## config.mk

```make
export PLATFORM = ihp-sg13g2
export DESIGN_NAME = usi_ctrl_unit
export DESIGN_NICKNAME = d
export VERILOG_FILES = /design/src/rtl/usi_pkg.sv /design/src/rtl/usi_ctrl_unit_baud_gen.sv /design/src/rtl/usi_ctrl_unit.sv
export SDC_FILE = /design/constraint.sdc
export NUM_CORES = 1
export LEC_CHECK = 0
export BUFFER_PORTS_ARGS = -buffer_cell sg13g2_buf_2
export CAP_MARGIN = 15
export CORE_ASPECT_RATIO = 0.75
export CORE_MARGIN = 20
export CORE_UTILIZATION = 53
export DETAILED_ROUTE_END_ITERATION = 6
export PLACE_DENSITY = 0.82
export SYNTH_ARGS = -nofsm -noshare
export SYNTH_HDL_FRONTEND = slang
export SYNTH_SLANG_ARGS = --single-unit
export TNS_END_PERCENT = 100
```

## constraint.sdc

```tcl
create_clock -name CLK -period 1.85 [get_ports CLK]
set_input_delay 0.185 -clock CLK [delete_from_list [all_inputs] [get_ports CLK]]
set_output_delay 0.185 -clock CLK [all_outputs]
set_load 0.005 [all_outputs]
```

## src/rtl/usi_pkg.sv

```systemverilog
// usi_pkg: shared definitions for the USI transfer sequencer.
//   - FSM state encoding (ST_IDLE, ST_LOAD, ST_SHIFT, ST_DONE)
//   - mode_sel encodings
//   - bit positions of the fields inside the parameters register
//   - widest supported frame (MAX_BITS)
//   - cfg_legal(): start-acceptance check on the live register values
package usi_pkg;

  localparam int MAX_BITS = 32;

  typedef enum logic [1:0] {
    ST_IDLE  = 2'd0,
    ST_LOAD  = 2'd1,
    ST_SHIFT = 2'd2,
    ST_DONE  = 2'd3
  } usi_state_e;

  localparam logic [1:0] MODE_OFF    = 2'd0;
  localparam logic [1:0] MODE_TX     = 2'd1;
  localparam logic [1:0] MODE_RX     = 2'd2;
  localparam logic [1:0] MODE_DUPLEX = 2'd3;

  localparam int PARAM_LEN_LSB  = 0;
  localparam int PARAM_LEN_MSB  = 5;
  localparam int PARAM_MSBF_BIT = 6;
  localparam int PARAM_LOOP_BIT = 8;

  function automatic logic cfg_legal(input logic [1:0]  mode,
                                     input logic [31:0] div,
                                     input logic [5:0]  len,
                                     input int          max_len);
    return (mode != MODE_OFF) && (div != 32'd0) && (len != 6'd0) && (int'(len) <= max_len);
  endfunction

endpackage

```

## src/rtl/usi_ctrl_unit_baud_gen.sv

```systemverilog
// usi_baud_gen: bit-rate tick generator for the USI sequencer.
// Counts CLK cycles while enabled and pulses tick on the cycle the count
// reaches clkdiv-1, wrapping to 0 on that same edge.
// Ports:
//   CLK     in   system clock
//   RST     in   synchronous active-high reset
//   en      in   count enable (sequencer in SHIFT)
//   clr     in   synchronous counter clear (sequencer in LOAD)
//   clkdiv  in   CLK cycles per serial bit, must be non-zero
//   tick    out  one-cycle bit-boundary pulse
module usi_baud_gen
  import usi_pkg::*;
#(
  parameter int CNT_W = 32
) (
  input  logic             CLK,
  input  logic             RST,
  input  logic             en,
  input  logic             clr,
  input  logic [CNT_W-1:0] clkdiv,
  output logic             tick
);

  logic [CNT_W-1:0] cnt_q;

  assign tick = en && (cnt_q == (clkdiv - CNT_W'(1)));

  always_ff @(posedge CLK) begin
    if (RST || clr) begin
      cnt_q <= '0;
    end else if (en) begin
      cnt_q <= tick ? '0 : cnt_q + CNT_W'(1);
    end
  end

endmodule

```

## src/rtl/usi_ctrl_unit.sv

```systemverilog
// usi_ctrl_unit: transfer sequencer for the USI peripheral.
// Accepts a start strobe from the register file, snapshots the transfer
// configuration, shifts tx_data out on tx_out and samples rx_in on every
// bit tick, then reports done / rx_word / rx_valid. Protocol violations
// (start while busy, start with an illegal config) set a sticky error.
// Build option: define USI_LOOPBACK_EN to let parameters[8] route the
// internal tx_out into the RX sampler instead of rx_in.
// Ports:
//   CLK, RST          clock, synchronous active-high reset
//   mode_sel          0 off, 1 TX, 2 RX, 3 duplex
//   clkdiv            CLK cycles per bit (0 illegal)
//   parameters        [5:0] frame length, [6] msb_first, [8] loopback
//   tx_data, start    word to send and its one-cycle request
//   err_clr           clears the sticky error
//   rx_in / tx_out    serial pins (tx_out idles high)
//   bit_tick, busy, done, rx_word, rx_valid, ctrl_unit_error  status
//
// state    | meaning
// ST_IDLE  | waiting for start, tx_out high
// ST_LOAD  | config captured, first bit presented, counters cleared
// ST_SHIFT | divider running, one bit per tick
// ST_DONE  | one-cycle completion, rx_word/rx_valid published
module usi_ctrl_unit
  import usi_pkg::*;
#(
  parameter int MAX_BITS = usi_pkg::MAX_BITS,
  parameter int CNT_W    = 32
) (
  input  logic        CLK,
  input  logic        RST,
  input  logic [1:0]  mode_sel,
  input  logic [31:0] clkdiv,
  input  logic [31:0] parameters,
  input  logic [31:0] tx_data,
  input  logic        start,
  input  logic        err_clr,
  input  logic        rx_in,
  output logic        tx_out,
  output logic        bit_tick,
  output logic        busy,
  output logic        done,
  output logic [31:0] rx_word,
  output logic        rx_valid,
  output logic        ctrl_unit_error
);

  localparam int IDX_W = $clog2(MAX_BITS);

  usi_state_e          state_q;
  logic [1:0]          mode_q;
  logic [5:0]          len_q;
  logic                msbf_q;
  logic [31:0]         clkdiv_q;
  logic [MAX_BITS-1:0] tx_sr;
  logic [MAX_BITS-1:0] rx_sr;
  logic [MAX_BITS-1:0] rx_next;
  logic [5:0]          bit_cnt;
  logic [31:0]         rx_word_q;
  logic                error_q;

  logic                tick;
  logic                last_tick;
  logic                legal;
  logic                err_evt;
  logic                rx_bit;
  logic [IDX_W-1:0]    pos;

  assign legal = cfg_legal(mode_sel, clkdiv, parameters[PARAM_LEN_MSB:PARAM_LEN_LSB], MAX_BITS);

  // Any start outside IDLE is rejected, as is a start with a bad config.
  assign err_evt = start && ((state_q != ST_IDLE) || !legal);

  // The TX and RX registers are addressed by the bit counter rather than
  // physically shifted; the frame position of the current bit depends on
  // the captured bit order.
  assign pos = msbf_q ? IDX_W'(len_q - 6'd1 - bit_cnt) : IDX_W'(bit_cnt);

  assign last_tick = tick && (bit_cnt == (len_q - 6'd1));

  usi_baud_gen #(
    .CNT_W (CNT_W)
  ) u_baud (
    .CLK    (CLK),
    .RST    (RST),
    .en     (state_q == ST_SHIFT),
    .clr    (state_q == ST_LOAD),
    .clkdiv (CNT_W'(clkdiv_q)),
    .tick   (tick)
  );

  always_comb begin
    tx_out = 1'b1;
    if (((state_q == ST_LOAD) || (state_q == ST_SHIFT)) && (mode_q != MODE_RX)) begin
      tx_out = tx_sr[pos];
    end
  end

`ifdef USI_LOOPBACK_EN
  logic loop_q;
  logic unused_param;
  assign unused_param = ^{parameters[31:9], parameters[7]};
  assign rx_bit = loop_q ? tx_out : rx_in;

  always_ff @(posedge CLK) begin
    if (RST) begin
      loop_q <= 1'b0;
    end else if ((state_q == ST_IDLE) && start && legal) begin
      loop_q <= parameters[PARAM_LOOP_BIT];
    end
  end
`else
  logic unused_param;
  assign unused_param = ^parameters[31:7];
  assign rx_bit = rx_in;
`endif

  // Received frame including the bit sampled on this tick, so the final
  // tick can publish a complete word straight into rx_word.
  always_comb begin
    rx_next      = rx_sr;
    rx_next[pos] = rx_bit;
  end

  always_ff @(posedge CLK) begin
    if (RST) begin
      state_q   <= ST_IDLE;
      mode_q    <= MODE_OFF;
      len_q     <= '0;
      msbf_q    <= 1'b0;
      clkdiv_q  <= '0;
      tx_sr     <= '0;
      rx_sr     <= '0;
      bit_cnt   <= '0;
      rx_word_q <= '0;
      error_q   <= 1'b0;
    end else begin
      case (state_q)
        ST_IDLE: begin
          if (start && legal) begin
            mode_q   <= mode_sel;
            len_q    <= parameters[PARAM_LEN_MSB:PARAM_LEN_LSB];
            msbf_q   <= parameters[PARAM_MSBF_BIT];
            clkdiv_q <= clkdiv;
            tx_sr    <= MAX_BITS'(tx_data);
            rx_sr    <= '0;
            // Cleared here so LOAD already presents frame bit 0.
            bit_cnt  <= '0;
            state_q  <= ST_LOAD;
          end
        end
        ST_LOAD: begin
          state_q <= ST_SHIFT;
        end
        ST_SHIFT: begin
          if (tick) begin
            rx_sr   <= rx_next;
            bit_cnt <= bit_cnt + 6'd1;
            if (last_tick) begin
              state_q <= ST_DONE;
              if (mode_q[1]) begin
                rx_word_q <= 32'(rx_next);
              end
            end
          end
        end
        ST_DONE: begin
          state_q <= ST_IDLE;
        end
        default: begin
          state_q <= ST_IDLE;
        end
      endcase

      // A new error event wins over a simultaneous clear.
      if (err_evt) begin
        error_q <= 1'b1;
      end else if (err_clr) begin
        error_q <= 1'b0;
      end
    end
  end

  assign bit_tick        = tick;
  assign busy            = (state_q == ST_LOAD) || (state_q == ST_SHIFT);
  assign done            = (state_q == ST_DONE);
  assign rx_valid        = (state_q == ST_DONE) && mode_q[1];
  assign rx_word         = rx_word_q;
  assign ctrl_unit_error = error_q;

endmodule

```

==> summary.md <==
| Metric | Value |
|---|---|
| Area growth syn-to-layout | 40.2% |
| Share of layout cells above drive strength 1 | between 20% and 30% |
| Final Slew Violations | 0 |
| Routed vias | 10567 |
| Core area | 34700 um^2 |
| Ports | 141 |
| Vias in the first global route | roughly 10000 |
| Total Routing Usage GR | around 11% |
| Minimum clock period | 2.29 ns |
| DIE WIDTH | roughly 260 um |
| Number of max-cap violations | 0 |
| Top cell type by total area after synthesis | dfrbpq_1 |
| Post-synth cell types | 35 |
| RSZ-0062 raised after global routing | yes |
| Clock power frac | roughly 38% |
| Post-synth design cell area | between 15000 and 20000 um^2 |
| Seq/Total Area, Yosys | approximately 46% |
| Worst setup margin | -0.436 ns |
| Initial Util | a little over half |
| HP Class | in -> reg |
| Sw power | 0.00193 W |
| Hold slack | roughly 0.010 ns |
| Count leader, synth | nand2_1 |
| Pins over their fanout limit | 1 |
| Root Driver | buf_8 |
| Synth top area share | a little under half |
| Final Core Density | 77.1% |
| Int Power | about 0.0084 W |
| Placed cell area | between 20000 and 25000 um^2 |
| Synth area leaders | dfrbpq_1 46%, nand2_1 8.3%, mux2_1 4.3% |
| Die Ht | roughly 200 um |
| Antenna violations before repair | 0 |
| CTS Buffer Depth | 3 |
| Worst-Skew Late Latency | 0.37 ns |
| Post-synthesis average cell area | 16.0 um^2 |
| # clock sinks | 178 |
| Diode count | 0 |
| Static Leak | roughly 740 nW |
| Mux cell area share after synthesis | roughly 6.3% |
| DPL Wire Length | 31700 um |
| Combinational Power Share | a little over a tenth |
| CP endpoint kind | output pin |
| VDD IR max | between 0.01 and 0.015 V |
| Most common flop cell mapped by yosys | dfrbpq_1 |
| Final Cycle Share | 124% |
| Flop pwr share | between 50% and 60% |
| Compound-Gate Fraction of Synth Area | 7.56% |
| TritonCTS clock tree | built |
| FMAX | around 0.44 GHz |
| Clk pin slew, worst setup/hold paths | roughly 0.03 ns |
| Slew @ Worst Pin | approximately 0.26 ns |
| Residual DRC count | 0 |
| Antenna Nets Post-Route | 0 |
| Final Hold Viols | 0 |
| Post-layout power | between 0.01 and 0.015 W |
| Std cell rows | 42 |
| I/O Buffers | approximately 120 |
| Top post-synthesis cells by count | 218 x nand2_1, 178 x dfrbpq_1, 94 x nor2_1, 89 x a21oi_1, 63 x buf_1 |
| Critical Path RT | 1.66 ns |
| Slew HR | 89.8% |
| Total global routing overflow | 0 |
| Worst-case clock skew | a little under 0.008 ns |
| Outcome | finished with violations |
| XOR/XNOR Fraction of Synth Area | between 5 and 6% |
| Crit path DAT | between 2 and 2.5 ns |
| CP Launch Type | register |
| Final-layout fill cell count | between 1000 and 1500 |
| H-tree lvl count | 5 |
| Routed len/inst | between 20 and 30 um |
| Switching Share | between 10% and 20% |
| Routability cong. | approximately 0.54 |
| CP Class | reg -> out |
| Global-route wire length before repair | 70100 um |
| Synthesized flop and latch total | 178 |
| Failing checks | max-fanout violations, negative setup slack |
| Clock buffer count from CTS | 49 |
| Largest family of logic cells by synthesized area | simple AND/OR/NAND/NOR gates |
| Non-filler cells, final | 1747 |
| Warnings from Yosys | 1 |
| Post-Route WL | 48400 um |
| Final setup vio count | roughly 110 |
| # nets final | approximately 1800 |
| Post-synthesis simple-gate area fraction | about 28% |
| Post-route cell area | 26700 um^2 |
| Dpl cells | 1605 |
| DRT Pass-1 Iters | 5 |
| Worst-path fanout max | 4 |
| Largest net degree at the start of global routing | 17 |
| Die ar. | between 50000 and 60000 um^2 |
| Iteration-0 DRC Markers | 700 |
| Synth Instances | 1195 |
| PD cells | slightly below 400 nW/um^2 |
| Number of well taps | 0 |
| Via density | approximately 6.0 |
worst max-delay path, stage by stage (launching register included):
cell and delay (ns):
dfrbpq_2 0.21, buf_2 0.11, nand2b_1 0.07, o21ai_1 0.15
or3_1 0.16, mux2_1 0.20, xnor2_1 0.11, buf_2 0.14
mux4_1 0.23, nand2_1 0.04, nand4_1 0.19, buf_2 0.13
repair_timing:
| item | 4_1_cts | 5_1_grt |
|---|---|---|
| setup buffers | 23 | 9 |
| hold buffers | 51 | 1 |
| pin swaps | 61 | 24 |
| hold endpoints to repair | 51 | 1 |
| endpoints found under the setup margin | 105 | 178 |
| resized for setup | 85 | 96 |
metrics by stage:
stage / setup WS [ns] / TNS (ns)
after detailed placement: -0.229 / -16.25
after CTS: -0.369 / -25.80
after global placement: -0.180 / -13.63
final: -0.436 / -32.89
after floorplan: -0.105 / -4.78
after global routing: -0.564 / -41.37
power groups by stage:
stage	registers, W	logic (W)	clock network [W]
final	0.00534	0.00112	0.00390
after detailed placement	0.00538	0.000855	0
after CTS	0.00534	0.000984	0.00389
after global routing	0.00534	0.00119	0.00409
after floorplan	0.00537	0.000531	0
after global placement	0.00538	0.000826	0
final timing paths:
check | from | endpoint | slack (ns) | cells past startpoint
hold / removal | clkdiv[15] | clkdiv_q[15]$_SDFFE_PP0P_ | 0.01 | 3
hold reg to reg | rx_sr[4]$_SDFFE_PP0P_ | rx_sr[4]$_SDFFE_PP0P_ | 0.29 | 2
setup reg to reg | clkdiv_q[0]$_SDFFE_PP0P_ | rx_word[13]$_SDFFE_PP0P_ | -0.42 | 15
setup / recovery | len_q[2]$_SDFFE_PP0P_ | tx_out | -0.44 | 11
state kept, by name, indices dropped and copies added (netlist names):
signal,count
mode_q,2
tx_sr,32
bit_cnt,6
clkdiv_q,32
rx_word,32
u_baud.cnt_q,32
rx_sr,32
state_q,2
len_q,6
ctrl_unit_error,1
msbf_q,1
logic make-up (layout without fill, tap and decap cells):
family | after synthesis | after routing
AO/OA/AOI/OAI | 151 | 151
other | 1 | 178
flip-flops | 178 | 178
multiplexers | 55 | 55
buffers and inverters | 152 | 527
AND/OR/NAND/NOR | 586 | 586
XOR/XNOR | 72 | 72
layout by cell type, fill, tap and decap left out, drive strengths merged:
cell type / instances
a21o: 3
a21oi: 89
a221oi: 10
a22oi: 4
and2: 12
and3: 3
and4: 7
buf: 415
dfrbpq: 178
dlygate4sd3: 52
inv: 60
mux2: 45
mux4: 10
nand2: 218
nand2b: 25
nand3: 15
nand3b: 5
nand4: 34
nor2: 94
nor2b: 51
nor3: 56
nor4: 41
o21ai: 45
or2: 13
or3: 7
or4: 5
tiehi: 178
xnor2: 31
xor2: 41
final cells by class:
| cell class | count | area (um^2) | share of cell area (%) |
|---|---|---|---|
| clock buffers | 49 | 1500 | 5.63 |
| clock inverters | 14 | 76.2 | 0.285 |
| inverters | 46 | 252 | 0.943 |
| multi-input cells | 864 | 9690 | 36.2 |
| flip-flops and latches | 178 | 8730 | 32.6 |
| tie cells | 178 | 1290 | 4.83 |
| repair buffers | 418 | 5190 | 19.4 |
layer usage:
metal | global-route usage, % | share of wire, % | vias up | routed length, um
Metal1 | - | - | 5091 | -
Metal2 | 27.6 | 50 | 4821 | 24400
Metal3 | 17.4 | 41 | 636 | 19800
Metal4 | 0.757 | 8.3 | 19 | 4040
Metal5 | 0 | 0.23 | - | 112
No activity file was read; power rests on OpenSTA's default activity.
